===== config.mk =====
export PLATFORM = ihp-sg13g2
export DESIGN_NAME = wb_slave_regs
export DESIGN_NICKNAME = d
export VERILOG_FILES = /design/src/rtl/wb_slave_regs.sv
export SDC_FILE = /design/constraint.sdc
export NUM_CORES = 1
export LEC_CHECK = 0
export BUFFER_PORTS_ARGS = -buffer_cell sg13g2_buf_2
export CAP_MARGIN = 20
export CELL_PAD_IN_SITES_DETAIL_PLACEMENT = 0
export CELL_PAD_IN_SITES_GLOBAL_PLACEMENT = 1
export CORE_ASPECT_RATIO = 1.25
export CORE_MARGIN = 35
export CORE_UTILIZATION = 44
export CTS_CLUSTER_SIZE = 6
export DETAILED_ROUTE_END_ITERATION = 7
export GPL_TIMING_DRIVEN = 0
export PLACE_DENSITY_LB_ADDON = 0.05
export SLEW_MARGIN = 0
export SYNTH_ARGS = -nofsm -noshare
export SYNTH_HDL_FRONTEND = slang
export SYNTH_SLANG_ARGS = --single-unit

===== constraint.sdc =====
create_clock -name clk -period 1.19 [get_ports clk]
set_input_delay 0.119 -clock clk [delete_from_list [all_inputs] [get_ports clk]]
set_output_delay 0.119 -clock clk [all_outputs]
set_load 0.05 [all_outputs]

===== src/rtl/wb_slave_regs.sv =====
// wb_slave_regs: Wishbone classic slave, 8-word register file with wait states.
// Define WB_SLV_INTR_EN to turn register 7 into a doorbell driving intr_h.
module wb_slave_regs #(
    parameter int unsigned data_wl  = 16,
    parameter int unsigned adr_wl   = 16,
    parameter int unsigned WAIT_CYC = 2,
    parameter logic [15:0] ID_VAL   = 16'hA5C3
) (
    input  logic               clk,
    input  logic               reset_h,
    input  logic               wb_cyc_i,
    input  logic               wb_stb_i,
    input  logic               wb_we_i,
    input  logic [adr_wl-1:0]  wb_adr_i,
    input  logic [data_wl-1:0] wb_dat_i,
    output logic [data_wl-1:0] wb_dat_o,
    output logic               wb_ack_o,
    output logic               intr_h,
    input  logic               intr_ack_h
);

    localparam logic [data_wl-1:0] ID_WORD = data_wl'(ID_VAL);
    localparam logic [adr_wl-1:0]  ADR_MAX = adr_wl'(7);
    localparam logic [3:0]         CNT_INIT = 4'(WAIT_CYC);

    typedef enum logic [1:0] {
        S_IDLE,
        S_WAIT,
        S_ACK,
        S_HOLD
    } state_t;

    state_t             r_state;
    state_t             w_state_nxt;
    logic [3:0]         r_cnt;
    logic [3:0]         w_cnt_nxt;

    logic [adr_wl-1:0]  r_adr;
    logic               r_we;
    logic [data_wl-1:0] r_wdat;
    logic [data_wl-1:0] r_regs [8];

    logic               r_ack;
    logic [data_wl-1:0] r_dat;

    logic               w_start;
    logic               w_ack_nxt;
    logic [data_wl-1:0] w_dat_nxt;
    logic [adr_wl-1:0]  w_adr_sel;
    logic               w_we_sel;
    logic [2:0]         w_idx;
    logic               w_oor;
    logic [data_wl-1:0] w_rd_word;
    logic               w_commit;

    assign w_start = wb_cyc_i & wb_stb_i;

    always_ff @(posedge clk) begin
        if (reset_h) begin
            r_state <= S_IDLE;
            r_cnt   <= '0;
            r_ack   <= 1'b0;
            r_dat   <= '0;
        end else begin
            r_state <= w_state_nxt;
            r_cnt   <= w_cnt_nxt;
            r_ack   <= w_ack_nxt;
            r_dat   <= w_dat_nxt;
        end
    end

    always_comb begin
        w_state_nxt = r_state;
        w_cnt_nxt   = r_cnt;
        unique case (r_state)
            S_IDLE: begin
                if (w_start) begin
                    if (WAIT_CYC == 0) begin
                        w_state_nxt = S_ACK;
                    end else begin
                        w_state_nxt = S_WAIT;
                        w_cnt_nxt   = CNT_INIT;
                    end
                end
            end
            S_WAIT: begin
                if (!wb_cyc_i) begin
                    w_state_nxt = S_IDLE;
                    w_cnt_nxt   = '0;
                end else begin
                    w_cnt_nxt = r_cnt - 4'd1;
                    if (r_cnt == 4'd1) begin
                        w_state_nxt = S_ACK;
                    end
                end
            end
            S_ACK: begin
                w_state_nxt = S_HOLD;
            end
            S_HOLD: begin
                w_state_nxt = S_IDLE;
            end
            default: begin
                w_state_nxt = S_IDLE;
            end
        endcase
    end

    // With no wait states the access is acked straight out of IDLE,
    // so the read mux must see the live bus rather than the latch.
    always_comb begin
        w_adr_sel = (r_state == S_IDLE) ? wb_adr_i : r_adr;
        w_we_sel  = (r_state == S_IDLE) ? wb_we_i : r_we;
        w_idx     = w_adr_sel[2:0];
        w_oor     = (w_adr_sel > ADR_MAX);
        if (w_oor) begin
            w_rd_word = '0;
        end else if (w_idx == 3'd0) begin
            w_rd_word = ID_WORD;
        end else begin
            w_rd_word = r_regs[w_idx];
        end
        w_ack_nxt = (w_state_nxt == S_ACK);
        w_dat_nxt = (w_ack_nxt && !w_we_sel) ? w_rd_word : '0;
    end

    always_ff @(posedge clk) begin
        if (reset_h) begin
            r_adr  <= '0;
            r_we   <= 1'b0;
            r_wdat <= '0;
        end else if (r_state == S_IDLE && w_start) begin
            r_adr  <= wb_adr_i;
            r_we   <= wb_we_i;
            r_wdat <= wb_dat_i;
        end
    end

    assign w_commit = (r_state == S_ACK) && r_we &&
                      (r_adr <= ADR_MAX) && (r_adr[2:0] != 3'd0);

    always_ff @(posedge clk) begin
        if (reset_h) begin
            for (int i = 0; i < 8; i++) begin
                r_regs[i] <= '0;
            end
        end else if (w_commit) begin
            r_regs[r_adr[2:0]] <= r_wdat;
        end
    end

    assign wb_ack_o = r_ack;
    assign wb_dat_o = r_dat;

`ifdef WB_SLV_INTR_EN
    logic r_intr;

    // A doorbell write landing on the same edge as a clear keeps intr_h set.
    always_ff @(posedge clk) begin
        if (reset_h) begin
            r_intr <= 1'b0;
        end else if (w_commit && r_adr[2:0] == 3'd7) begin
            r_intr <= 1'b1;
        end else if (intr_ack_h) begin
            r_intr <= 1'b0;
        end
    end

    assign intr_h = r_intr;
`else
    assign intr_h = 1'b0 & intr_ack_h;
`endif

endmodule


===== ihp-sg13g2_excerpts/config.mk =====
# Some lines of ihp-sg13g2/config.mk
# The design's config.mk overrides what is set with ?=.
export DONT_USE_CELLS += \
sg13g2_lgcp_1 \
sg13g2_sighold \
sg13g2_slgcp_1 \
sg13g2_dfrbp_2
export IO_PLACER_V ?= Metal2
export IO_PLACER_H ?= Metal3
export CORE_MARGIN ?= 17.5
export PLACE_DENSITY ?= 0.65
export MIN_ROUTING_LAYER    ?= Metal2
export MAX_ROUTING_LAYER    ?= Metal5

===== ihp-sg13g2_excerpts/tech.lef =====
# Some lines of ihp-sg13g2/lef/sg13g2_tech.lef
LAYER Metal1
  TYPE ROUTING ;
  DIRECTION HORIZONTAL ;
  PITCH 0.42 ;
  WIDTH 0.16 ;
END Metal1
LAYER Metal2
  TYPE ROUTING ;
  DIRECTION VERTICAL ;
  PITCH 0.48 ;
  WIDTH 0.20 ;
END Metal2
LAYER Metal3
  TYPE ROUTING ;
  DIRECTION HORIZONTAL ;
  PITCH 0.42 ;
  WIDTH 0.20 ;
END Metal3
LAYER Metal4
  TYPE ROUTING ;
  DIRECTION VERTICAL ;
  PITCH 0.48 ;
  WIDTH 0.20 ;
END Metal4
LAYER Metal5
  TYPE ROUTING ;
  DIRECTION HORIZONTAL ;
  PITCH 0.42 ;
  WIDTH 0.20 ;
END Metal5
# Some lines of ihp-sg13g2/lef/sg13g2_stdcell.lef
SITE CoreSite
  CLASS CORE ;
  SIZE 0.48 BY 3.78 ;
END CoreSite

===== ihp-sg13g2_excerpts/setRC.tcl =====
# Some lines of ihp-sg13g2/setRC.tcl
# Resistance in kohm and capacitance in pF, per um of wire. Final timing uses extracted values instead.
set_layer_rc -layer Metal2 -resistance 2.53519E-03 -capacitance 1.69121E-04
set_layer_rc -layer Metal3 -resistance 1.54329E-03 -capacitance 1.82832E-04
set_layer_rc -layer Metal4 -resistance 6.31424E-04 -capacitance 1.66454E-04
set_layer_rc -layer Metal5 -resistance 6.84051E-04 -capacitance 8.57431E-05
set_wire_rc -signal -resistance 2.07259E-03 -capacitance 1.73072E-04
set_wire_rc -clock -resistance 2.48603E-03 -capacitance 1.44812E-04

===== ihp-sg13g2_excerpts/cells.lib =====
/* Parts of the Liberty data used for synthesis and timing (excerpt, values as in the source).
   Cells: for some kinds of gate, the type with the most instances after synthesis of run 1. It also
   covers part of the worst setup path after layout of run 1. Delay tables are given for some arcs
   of that path, cut to the rows and columns near its slews and loads. Where several tables fit an
   arc's edges, the slowest sets its delay; tables that set no delay on this path are left out.
   Other cells, attributes and tables are omitted. */
/* ihp-sg13g2/lib/sg13g2_stdcell_typ_1p20V_25C.lib */
library (sg13g2_stdcell_typ_1p20V_25C) {
  delay_model : table_lookup;
  capacitive_load_unit (1,pf);
  leakage_power_unit : "1pW";
  time_unit : "1ns";
  voltage_unit : "1V";
  nom_temperature : 25;
  nom_voltage : 1.2;
  operating_conditions (sg13g2_stdcell_typ_1p20V_25C) {
    process : 1;
    temperature : 25;
    voltage : 1.2;
  }
  lu_table_template (TIMING_DELAY_7x7ds1) {
    variable_1 : input_net_transition;
    variable_2 : total_output_net_capacitance;
  }
  cell (sg13g2_a21oi_1) {
    area : 9.072;
    cell_leakage_power : 114.477;
    pin (Y) {
      direction : "output";
      function : "!((A1*A2)+B1)";
    }
    pin (A1) {
      direction : "input";
      capacitance : 0.00301392;
    }
    pin (A2) {
      direction : "input";
      capacitance : 0.00304949;
    }
    pin (B1) {
      direction : "input";
      capacitance : 0.00287829;
    }
  }
  cell (sg13g2_buf_1) {
    area : 7.2576;
    cell_leakage_power : 110.317;
    pin (X) {
      direction : "output";
      function : "A";
    }
    pin (A) {
      direction : "input";
      capacitance : 0.00226339;
    }
  }
  cell (sg13g2_buf_2) {
    area : 9.072;
    pin (X) {
      direction : "output";
      function : "A";
      timing () {
        related_pin : "A";
        timing_sense : positive_unate;
        timing_type : combinational;
        cell_rise (TIMING_DELAY_7x7ds1) {
          index_1 ("0.0966, 0.174, 0.3294");
          index_2 ("0.001, 0.0468, 0.078");
          values ( \
            "0.0935084, 0.164723, 0.20844", \
            "0.117733, 0.190429, 0.234213", \
            "0.152792, 0.229717, 0.272788" \
          );
        }
      }
    }
    pin (A) {
      direction : "input";
      capacitance : 0.00261926;
    }
  }
  cell (sg13g2_buf_8) {
    area : 23.5872;
    pin (X) {
      direction : "output";
      function : "A";
      timing () {
        related_pin : "A";
        timing_sense : positive_unate;
        timing_type : combinational;
        cell_rise (TIMING_DELAY_7x7ds1) {
          index_1 ("0.0186, 0.0966");
          index_2 ("0.001, 0.1872, 0.312");
          values ( \
            "0.0558704, 0.128711, 0.172578", \
            "0.0936785, 0.167695, 0.211413" \
          );
        }
        cell_fall (TIMING_DELAY_7x7ds1) {
          index_1 ("0.0966, 0.174");
          index_2 ("0.001, 0.1872");
          values ( \
            "0.100198, 0.166951", \
            "0.124937, 0.193854" \
          );
        }
      }
    }
    pin (A) {
      direction : "input";
      capacitance : 0.00856578;
    }
  }
  cell (sg13g2_dfrbpq_1) {
    area : 48.9888;
    cell_leakage_power : 510.516;
    pin (Q) {
      direction : "output";
      function : "IQ";
    }
    pin (CLK) {
      direction : "input";
      capacitance : 0.00276968;
    }
    pin (D) {
      direction : "input";
      capacitance : 0.00141962;
    }
    pin (RESET_B) {
      direction : "input";
      capacitance : 0.00508666;
    }
    ff (IQ,IQN) {
      clear : "RESET_B'";
      clocked_on : "CLK";
      next_state : "D";
    }
  }
  cell (sg13g2_dfrbpq_2) {
    area : 50.8032;
    pin (Q) {
      direction : "output";
      function : "IQ";
      timing () {
        related_pin : "CLK";
        timing_sense : non_unate;
        timing_type : rising_edge;
        cell_fall (TIMING_DELAY_7x7ds1) {
          index_1 ("0.0186, 0.0966, 0.174");
          index_2 ("0.001, 0.0468, 0.078");
          values ( \
            "0.166796, 0.229169, 0.264228", \
            "0.204373, 0.266674, 0.301771", \
            "0.229688, 0.291984, 0.327085" \
          );
        }
      }
    }
    pin (CLK) {
      direction : "input";
      capacitance : 0.00277906;
    }
    pin (D) {
      direction : "input";
      capacitance : 0.00142328;
    }
    pin (RESET_B) {
      direction : "input";
      capacitance : 0.00513072;
    }
    ff (IQ,IQN) {
      clear : "RESET_B'";
      clocked_on : "CLK";
      next_state : "D";
    }
  }
  cell (sg13g2_nand2_1) {
    area : 7.2576;
    cell_leakage_power : 81.2456;
    pin (Y) {
      direction : "output";
      function : "!(A*B)";
    }
    pin (A) {
      direction : "input";
      capacitance : 0.00288593;
    }
    pin (B) {
      direction : "input";
      capacitance : 0.00297812;
    }
  }
  cell (sg13g2_nand3_1) {
    area : 9.072;
    pin (Y) {
      direction : "output";
      function : "!(A*B*C)";
      timing () {
        related_pin : "B";
        timing_sense : negative_unate;
        timing_type : combinational;
        cell_fall (TIMING_DELAY_7x7ds1) {
          index_1 ("0.0186, 0.0966");
          index_2 ("0.001, 0.0234, 0.039");
          values ( \
            "0.0533148, 0.188643, 0.281644", \
            "0.0793009, 0.223065, 0.316535" \
          );
        }
      }
    }
    pin (A) {
      direction : "input";
      capacitance : 0.00287977;
    }
    pin (B) {
      direction : "input";
      capacitance : 0.00300949;
    }
    pin (C) {
      direction : "input";
      capacitance : 0.00297917;
    }
  }
  cell (sg13g2_nor4_2) {
    area : 21.7728;
    pin (Y) {
      direction : "output";
      function : "!(A+B+C+D)";
      timing () {
        related_pin : "B";
        timing_sense : negative_unate;
        timing_type : combinational;
        cell_rise (TIMING_DELAY_7x7ds1) {
          index_1 ("0.0186, 0.0966, 0.174");
          index_2 ("0.001, 0.0468");
          values ( \
            "0.106402, 0.381209", \
            "0.131772, 0.407908", \
            "0.148284, 0.429142" \
          );
        }
      }
    }
    pin (A) {
      direction : "input";
      capacitance : 0.00575888;
    }
    pin (B) {
      direction : "input";
      capacitance : 0.00571716;
    }
    pin (C) {
      direction : "input";
      capacitance : 0.00567206;
    }
    pin (D) {
      direction : "input";
      capacitance : 0.00553397;
    }
  }
  cell (sg13g2_o21ai_1) {
    area : 9.072;
    cell_leakage_power : 126.64;
    pin (Y) {
      direction : "output";
      function : "!((A1+A2)*B1)";
      timing () {
        related_pin : "B1";
        timing_sense : negative_unate;
        timing_type : combinational;
        when : "(!A1 * A2)";
        cell_rise (TIMING_DELAY_7x7ds1) {
          index_1 ("0.0186, 0.0966");
          index_2 ("0.001, 0.0234");
          values ( \
            "0.0262113, 0.103863", \
            "0.049992, 0.147256" \
          );
        }
      }
    }
    pin (A1) {
      direction : "input";
      capacitance : 0.00337155;
    }
    pin (A2) {
      direction : "input";
      capacitance : 0.0033406;
    }
    pin (B1) {
      direction : "input";
      capacitance : 0.00320963;
    }
  }
}

======== Word level (Yosys, flattened, before mapping) ========
Memory sizes are Yosys's and may differ from the RTL's.
Index checks and enable logic that the tools add are counted.
operators by class
  add/sub/neg operators ................... 1
  order comparisons ....................... 2
  equal/unequal tests ..................... 6
  muxes and demuxes ....................... 18
  bitwise operators ....................... 2
  reduce and logical (&&, ||, !) cells .... 14
operator list
  operator                                                                           count
  16-bit 2-to-1 mux                                                                  3
  16-bit by 3-bit greater-than comparator with 1-bit output, second input constant   1
  16-bit by 3-bit less-or-equal comparator with 1-bit output, second input constant  1
  16-bit OR reduction                                                                1
  4-bit 2-to-1 mux                                                                   2
  2-bit one-hot mux with 4 select lines                                              1
  4-bit one-hot mux with 2 select lines                                              1
  1-bit 2-to-1 mux                                                                   7
  2-bit == test, second input constant                                               3
  2-bit 2-to-1 mux                                                                   3
  1-bit logical AND                                                                  5
  4-bit by 1-bit == test with 1-bit output, second input constant                    1
  4-bit OR reduction                                                                 1
  4-bit by 1-bit subtractor with 4-bit output, second input constant                 1
  3-bit zero test                                                                    1
  3-bit 2-to-1 mux                                                                   1
  3-bit nonzero test                                                                 1
  3-bit OR reduction                                                                 1
  2-bit by 1-bit == test with 1-bit output, second input constant                    1
  2-bit zero test                                                                    1
  2-bit != test, second input constant                                               1
  2-bit AND reduction                                                                1
  2-bit nonzero test                                                                 1
  1-bit bitwise AND                                                                  1
  2 further kinds                                                                    2
word-level totals
  flip-flop bits (word level) ............. 56
  memory bits (writable) .................. 128
  input port bits ......................... 38
  word-level logic and storage cells ...... 52
  memories kept ........................... 1
memory list
  memory  words  width  read ports  clocked after memory_dff  write ports  line  text
  r_regs  8      16     1           0                         8            41    logic [data_wl-1:0] r_regs [8];

======== Longest topological paths before layout ========
Gate-level depths: netlist of run 1.
  word-level depth ........................ 9
  depth in mapped cells ................... 9
  mapped depth without buffers ............ 5

======== Least setup slack after synthesis of run 1 ========
No wires, ideal clock.
  kind .................................... reg2reg
  from .................................... register r_state[0]
  to ...................................... register r_dat[11], in the netlist wb_dat_o[11]
  library setup time ...................... 0.123 ns
  arrival time ............................ 1.104 ns
  path slack .............................. -0.037 ns
  cell stages (with the launch flop) ...... 9
  path buffers ............................ 3
  clock period less this slack ............ 1.227 ns
  path through ............................ dfrbpq_1 > buf_8 > nor2_2 > mux2_1 > buf_4 > buf_4 > mux2_1 > a221oi_1 > nor3_2
on the way
  cells in the longest elaborated chain, start to end .. 7
RTL lines
  element                                                                                                            line  text
  from (decl)                                                                                                        33    state_t r_state;
  from (signal assigned)                                                                                             65    r_state <= w_state_nxt;
  parallel branches: the longest is 7 deep, another holds 16-bit by 3-bit greater-than comparator with 1-bit output  -
  to (signal assigned)                                                                                               68    r_dat <= w_dat_nxt;
  to (decl)                                                                                                          44    logic [data_wl-1:0] r_dat;
Parallel ways; which one is timed is not known.
A chain may end at the register's enable or synchronous reset.

======== The excerpt's cells in the synthesized netlist of run 1 ========
instances and area
  cell type                      count  total area (sq um)
  nand2_1                        178    1291.9
  dfrbpq_1                       168    8230.1
  o21ai_1                        110    997.9
  buf_1                          52     377.4
  a21oi_1                        44     399.2
  buf_2                          20     181.4
  buf_8                          8      188.7
  nor4_2                         7      152.4
  nand3_1                        2      18.1
  types not in the excerpt (25)  295    3387.3
  total                          884    15224.4

======== Worst setup path after layout of run 1, arc by arc ========
Extracted parasitics: loads include the wires, and delays are computed at the effective capacitance, not at the whole load.
launch
  kind .................................... reg2reg
  launch clock arrival .................... 0.3765 ns
arc by arc
  cell type  arc       edge in and out  wire delay to the input (ns)  input transition (ns)  fanout  load capacitance (pF)  arc delay (ns)
  dfrbpq_2   CLK -> Q  rise -> fall     0.0000                        0.0263                 2       0.0103                 0.1832
  nor4_2     A -> Y    fall -> rise     0.0001                        0.0295                 1       0.0040                 0.1325
  buf_2      A -> X    rise -> rise     0.0000                        0.0971                 2       0.0253                 0.1310
  nand3_1    B -> Y    rise -> fall     0.0009                        0.0628                 1       0.0129                 0.1424
  buf_8      A -> X    fall -> fall     0.0002                        0.1470                 7       0.0439                 0.1318
  nor4_2     B -> Y    fall -> rise     0.0005                        0.0353                 1       0.0064                 0.1444
  buf_2      A -> X    rise -> rise     0.0001                        0.1281                 4       0.0387                 0.1620
  buf_8      A -> X    rise -> rise     0.0005                        0.0892                 2       0.0299                 0.1014
  buf_16     A -> X    rise -> rise     0.0004                        0.0306                 8       0.0674                 0.0743
  buf_1      A -> X    rise -> rise     0.0024                        0.0302                 1       0.0069                 0.0719
  nand2_2    B -> Y    rise -> fall     0.0001                        0.0372                 1       0.0041                 0.0461
  o21ai_1    B1 -> Y   fall -> rise     0.0000                        0.0602                 1       0.0026                 0.0452
at the end point
  arrival time ............................ 1.7478 ns
  data required time ...................... 1.4408 ns
  path slack .............................. -0.3070 ns

==> results of run 1 <==
## Yosys cell counts, types with 7 or more instances
| cell | instances |
|---|---|
| a21o_1 | 16 |
| a21oi_1 | 44 |
| a221oi_1 | 9 |
| buf_1 | 52 |
| buf_2 | 20 |
| buf_4 | 7 |
| buf_8 | 8 |
| dfrbpq_1 | 168 |
| inv_1 | 22 |
| mux2_1 | 34 |
| mux4_1 | 8 |
| nand2_1 | 178 |
| nand2b_1 | 103 |
| nor2_1 | 28 |
| nor3_1 | 16 |
| nor3_2 | 12 |
| nor4_2 | 7 |
| o21ai_1 | 110 |
## cells in the final DEF (no fill, tap or decap), types with 2 or more instances in the layout
cell type	n
nor3_2	21
dfrbpq_1	164
and2_1	2
nor2_2	11
a221oi_1	9
mux4_1	8
mux2_1	26
nand2_2	86
buf_16	48
or2_1	6
a21o_1	16
buf_8	99
nand4_1	3
dfrbpq_2	4
nand3b_1	2
nor4_2	11
nor2_1	20
buf_2	78
nor3_1	7
buf_4	10
nand3_1	2
nor2b_1	3
a22oi_1	5
a21oi_2	2
mux2_2	8
o21ai_1	110
xor2_1	2
buf_1	97
and4_1	3
a21oi_1	42
dlygate4sd3_1	32
tiehi	168
inv_1	30
nand2_1	93
nand2b_1	103
## what timing repair did
action,in CTS,in global routing
setup buffers,83,29
pin swaps,54,17
endpoints found under the setup margin,161,154
endpoints found under the hold margin,32,0
resized for setup,283,86
hold buffers,32,0
## critical path, stage by stage, from the launching register on
cell	delay (ps)
dfrbpq_2	180
nor4_2	130
buf_2	130
nand3_1	140
buf_8	130
nor4_2	140
buf_2	160
buf_8	100
buf_16	70
buf_1	70
nand2_2	50
o21ai_1	50
## power breakdown
group / switching [W] / internal (W)
Sequential: 0.0000172 / 0.00773
Combinational: 0.000518 / 0.000546
Clock: 0.00191 / 0.00401
Total: 0.00245 / 0.0123
## cells by family (layout without fill, tap and decap cells)
logic type                count (synthesis)  after routing
and+or+nand+nor                         377            377
AOI/OAI and AO/OA                       184            184
DFF                                     168            168
buffers and inverters                   109            394
muxes                                    42             42
other                                     2            169
xor gates and xnor gates                  2              2
## per-stage QoR
| step | cell area, um2 | util [%] | cells |
|---|---|---|---|
| global placement | 16900 | 49.9 | 1100 |
| finish | 22700 | 67.0 | 1336 |
| detailed placement | 17300 | 51.0 | 1154 |
| floorplan | 16500 | - | 1051 |
| global route | 22700 | 67.0 | 1336 |
| CTS | 21900 | 64.5 | 1318 |
## flip-flops by register name (all words and copies together), names as in the netlist
| name | flops |
|---|---|
| r_regs | 112 |
| wb_dat_o | 16 |
| wb_ack_o | 1 |
| r_state | 2 |
| r_cnt | 4 |
| r_adr | 16 |
| r_we | 1 |
| r_wdat | 16 |
## cell type report
class / instances / area share (%)
repair buffers: 236 / 17.1
flip-flops and latches: 168 / 36.3
clock inverters: 8 / 0.192
plain buffers: 79 / 5.31
tie cells: 169 / 5.40
inverters: 22 / 0.527
clock buffers: 49 / 6.62
multi-input cells: 605 / 28.6
## metal layers
layer,vias up,wire [um],global-route usage (%),part of all wire (%)
Metal5,-,19,0,0.050
Metal4,4,1580,0.480,4.2
Metal3,193,15900,11.6,42
Metal2,3346,20500,18.9,54
Metal1,3828,-,-,-
## worst max path at each step
stage	start	end	slack, ps	depth (start not counted)
finish	r_adr[9]	r_regs[7][4]	-310	11
CTS	r_state[0]	wb_dat_o[7]	-270	10
global placement	r_adr[10]	r_regs[1][15]	-400	7
floorplan	r_adr[5]	r_regs[7][10]	1	6
global route	r_adr[9]	r_regs[1][13]	-360	11
detailed placement	r_state[1]	wb_dat_o[7]	-990	10
==> results.txt, run 1 <==
HP Class -> in2reg
CP endpoint kind -> flop
FF-to-FF path depth -> 11
Drt total wl -> 38000 um
Synth area leader -> dfrbpq_1
TAP cells -> 0
Chip Width -> 236 um
#FFs+latches synth -> 168
Mapped cell area -> 0.0152 mm2
Failing checks -> max-fanout violations, negative setup slack
Total power -> 0.0147 W
Core Rows -> 54
Largest net degree at the start of global routing -> 17
Hold Fails Final Rpt -> 0
Reg2reg setup slack -> -310 ps
Post-DR wirelength/cell -> 28.4 um
Proportion of synthesized area in mux cells -> 6.05%
Global Route Usage Sum -> 7.56%
Multi-input gate area -> 0.00649 mm2
Vias in the first global route -> 7635
R2r endpoint -> r_regs[7][4]
I/O Buffers -> 49
Detailed Place HPWL -> 27200 um
Die Span Y -> 278 um
R2r startpoint -> r_adr[9]
Period utilisation layout -> 126%
Routed Antenna Nets -> 0
Cell variety after synth -> 34
Total CTS buffers -> 49
HP Start -> wb_adr_i[0]
Via count -> 7371
DR vias/cell -> 5.52
Syn Area/Cell -> 17.2 um2
Reg area -> 0.00824 mm2
Critical path arrival -> 1750 ps
Top FF cell, synth -> dfrbpq_1
Die ar. -> 0.0657 mm2
Worst Clk Skew -> 18.7 ps
Setup crit start kind -> flop
Most area-consuming cells after synthesis -> dfrbpq_1, nand2_1, o21ai_1
Critical path class -> reg2reg
RSZ-0062 raised after global routing -> yes
Cells after synthesis -> 884
Clock Latency Late Sink -> 380 ps
XOR/XNOR Fraction of Synth Area -> 0.191%
Worst Hold Path EP -> r_adr[0]
Post-place setup slack -> -995 ps
Fin worst setup slack -> -307 ps
Root Driver -> buf_8
Max-fanout violation count -> 1
Worst slew pin tran -> 325 ps
Final nets -> 1368
CTS tree -> built
Rel. slew slack -> 87.1%
Area growth from synthesis to layout -> 49.1%
Yosys warns -> 1
Seq/Total Area, Yosys -> 54.1%
Gp weighted congestion -> 0.500
Clk sink count -> 168
Req. time, crit path -> 1440 ps
Critical Path Fanout Max -> 8
DRT Pass-1 Iters -> 4
P_leak -> 913 nW
Starting Density -> 44.9%
Simple-gate share of the synthesized area -> 21.5%
Antenna Cells -> 0
Max-slew violations -> 0
Initial DRC count -> 425
Outcome -> complete, but fails checks
CTS H-tree lvls -> 5
Hold Crit Depth -> 3
Share of cells above drive strength 1 -> 28.4%
Final Setup Violations -> 128
First-pass GRT wire length -> 55600 um
Max Clk Rate -> 0.668 GHz
Top Ports -> 56
Worst hold margin -> 20.8 ps
Remaining Overflow, GRT -> 0
Fill cells -> 1571
Antenna violations before repair -> 0
Worst-path clk slew -> 30 ps
Fin crit period -> 1500 ps
Core area -> 0.0339 mm2
DRC -> 0
Compound-gate portion of the synthesized area -> 11.7%
Peak VDD IR -> 0.0191 V
Max clock buf depth -> 3
Max Cap Viol -> 0
Power Density -> 649 mW/mm2
Setup TNS Final -> -26900 ps
Synth top area share -> 54.1%
Largest family of logic cells by synthesized area -> simple AND/OR/NAND/NOR gates
No activity file was read; power rests on OpenSTA's default activity.
==> run 2, diff against run 1 <==
- MAX_ROUTING_LAYER: unset -> Metal4
- SETUP_SLACK_MARGIN: unset -> 0.4
==> results.txt, run 2 (synthesis gave the netlist of run 1 again) <==
Initial DRC count -> 400
Worst-path clk slew -> 30 ps
Drt total wl -> 40100 um
DRC -> 0
Worst Clk Skew -> 5.69 ps
First-pass GRT wire length -> 57400 um
Worst Path Buf+Inv -> 5
CP endpoint kind -> flop
Post-Route Utilization -> 70.0%
Global Route Usage Sum -> 10.9%
Total power -> 0.0149 W
R2r startpoint -> r_adr[12]
Rel. slew slack -> 84.8%
DRT Pass-1 Iters -> 5
Core Rows -> 54
DR vias/cell -> 5.59
I/O Buffers -> 49
Starting Density -> 44.9%
Critical path class -> reg2reg
Period utilisation layout -> 128%
Final instance count without filler cells -> 1344
RSZ-0062 raised after global routing -> yes
Sw power -> 0.00248 W
Cells along the critical path -> nor4_2, nand3_1, buf_8, buf_8, nor3_2, buf_2, buf_8, buf_16, a21o_1
Gp weighted congestion -> 0.613
Failing checks -> max-fanout violations, negative setup slack
Critical Path Fanout Max -> 8
Max clock buf depth -> 3
Peak VDD IR -> 0.0100 V
Fin crit period -> 1520 ps
Combinational power share -> 8.4%
Routed Antenna Nets -> 0
Most frequent cells in the layout -> tiehi, dfrbpq_1, nand2_2
CTS H-tree lvls -> 5
Hold Fails Final Rpt -> 0
Reg with most FFs -> r_regs
Max-slew violations -> 0
Largest net degree at the start of global routing -> 17
CP startpoint -> r_adr[12]
Req. time, crit path -> 1440 ps
CTS tree -> built
Area growth from synthesis to layout -> 55.9%
Clock Latency Late Sink -> 370 ps
Max Clk Rate -> 0.656 GHz
Root Driver -> buf_8
Max-fanout violation count -> 1
Antenna violations before repair -> 0
Clk sink count -> 168
Outcome -> complete, but fails checks
Fill cells -> 1476
Switching Fraction -> 16.6%
TAP cells -> 0
Cell family with most CP delay -> simple AND/OR/NAND/NOR gates
Max stage delay on crit path -> 240 ps
P_leak -> 884 nW
Top Ports -> 56
Core area -> 0.0339 mm2
Final nets -> 1376
Antenna Cells -> 0
Setup crit start kind -> flop
Setup TNS Final -> -36660 ps
Fin worst setup slack -> -334 ps
Cell Int Power -> 0.0124 W
Max reg flops -> 112
Most Frequent Cell on Critical Path -> buf_8
Most common cell after layout, fill and taps aside -> tiehi
Final Setup Violations -> 161
Vias in the first global route -> 7542
Die ar. -> 0.0657 mm2
Max Cap Viol -> 0
Share of cells above drive strength 1 -> 33.0%
Worst slew pin tran -> 382 ps
Critical path arrival -> 1780 ps
HP Class -> in2reg
Post-DR wirelength/cell -> 29.8 um
Reg area -> 0.00825 mm2
Multi-input gate area -> 0.00670 mm2
Total CTS buffers -> 49
Sequential Power Share -> 52.0%
Via count -> 7519
Clock power share -> 39.6%
DP Cell Count -> 1155
HP Start -> reset_h
Die Span Y -> 278 um
Remaining Overflow, GRT -> 0
Slowest cell on the critical path -> nor4_2
Power Density -> 627 mW/mm2
Worst hold margin -> 17.6 ps
Detailed Place HPWL -> 28500 um
Chip Width -> 236 um
run 2: cell count changes in the layout (fill, tap and decap cells not counted), sizes merged:
cell	before	now
buf	332	338
dlygate4sd3	32	34
run 2: worst paths after layout:
path	slack, ps	end	depth (start not counted)
setup / recovery	-330	r_regs[5][10]	9
hold / removal	20	wb_ack_o	3
setup reg to reg	-330	r_regs[5][10]	9
hold reg to reg	300	r_regs[7][2]	2
run 2: stage by stage:
step,setup WS [ps],cell area (um2)
after floorplan,16.9,17100
after global placement,-409,17500
after detailed placement,-989,17900
after CTS,-345,22600
after global routing,-430,23700
final,-334,23700
run 2: area by class of cell:
type                            count  area share [%]
Buffer                             87            7.01
Clock buffer                       49            6.34
Clock inverter                      8           0.183
Inverter                           22           0.504
Multi-Input combinational cell    605            28.2
Sequential cell                   168            34.7
Tie cell                          169            5.17
Timing Repair Buffer              236            17.9
run 2: worst min-delay path, cell delays in order:
cell	delay [ps]
buf_4	90
nor4_2	60
buf_1	80
run 2: per-layer routing:
metal | up-vias | wire, um | GRT usage (%)
Metal4 | 0 | 1730 | 0.276
Metal2 | 3475 | 21900 | 20.2
Metal5 | - | 0 | -
Metal3 | 196 | 16400 | 12.0
Metal1 | 3848 | - | -
run 2: timing repair:
action | 4_1_cts | 5_1_grt
pin swaps | 46 | 41
endpoints found under the hold margin | 33 | 2
setup endpoints to repair | 184 | 185
gates resized for setup | 248 | 128
setup buffers | 66 | 32
hold buffers | 33 | 1
run 2: power groups by stage:
stage                     Clock (W)  Combinational, W  Sequential (W)
after floorplan                   0          0.000596         0.00780
after global placement            0          0.000806         0.00781
after detailed placement          0          0.000847         0.00781
after CTS                   0.00595           0.00116         0.00774
after global routing        0.00620           0.00133         0.00774
final                       0.00589           0.00125         0.00774
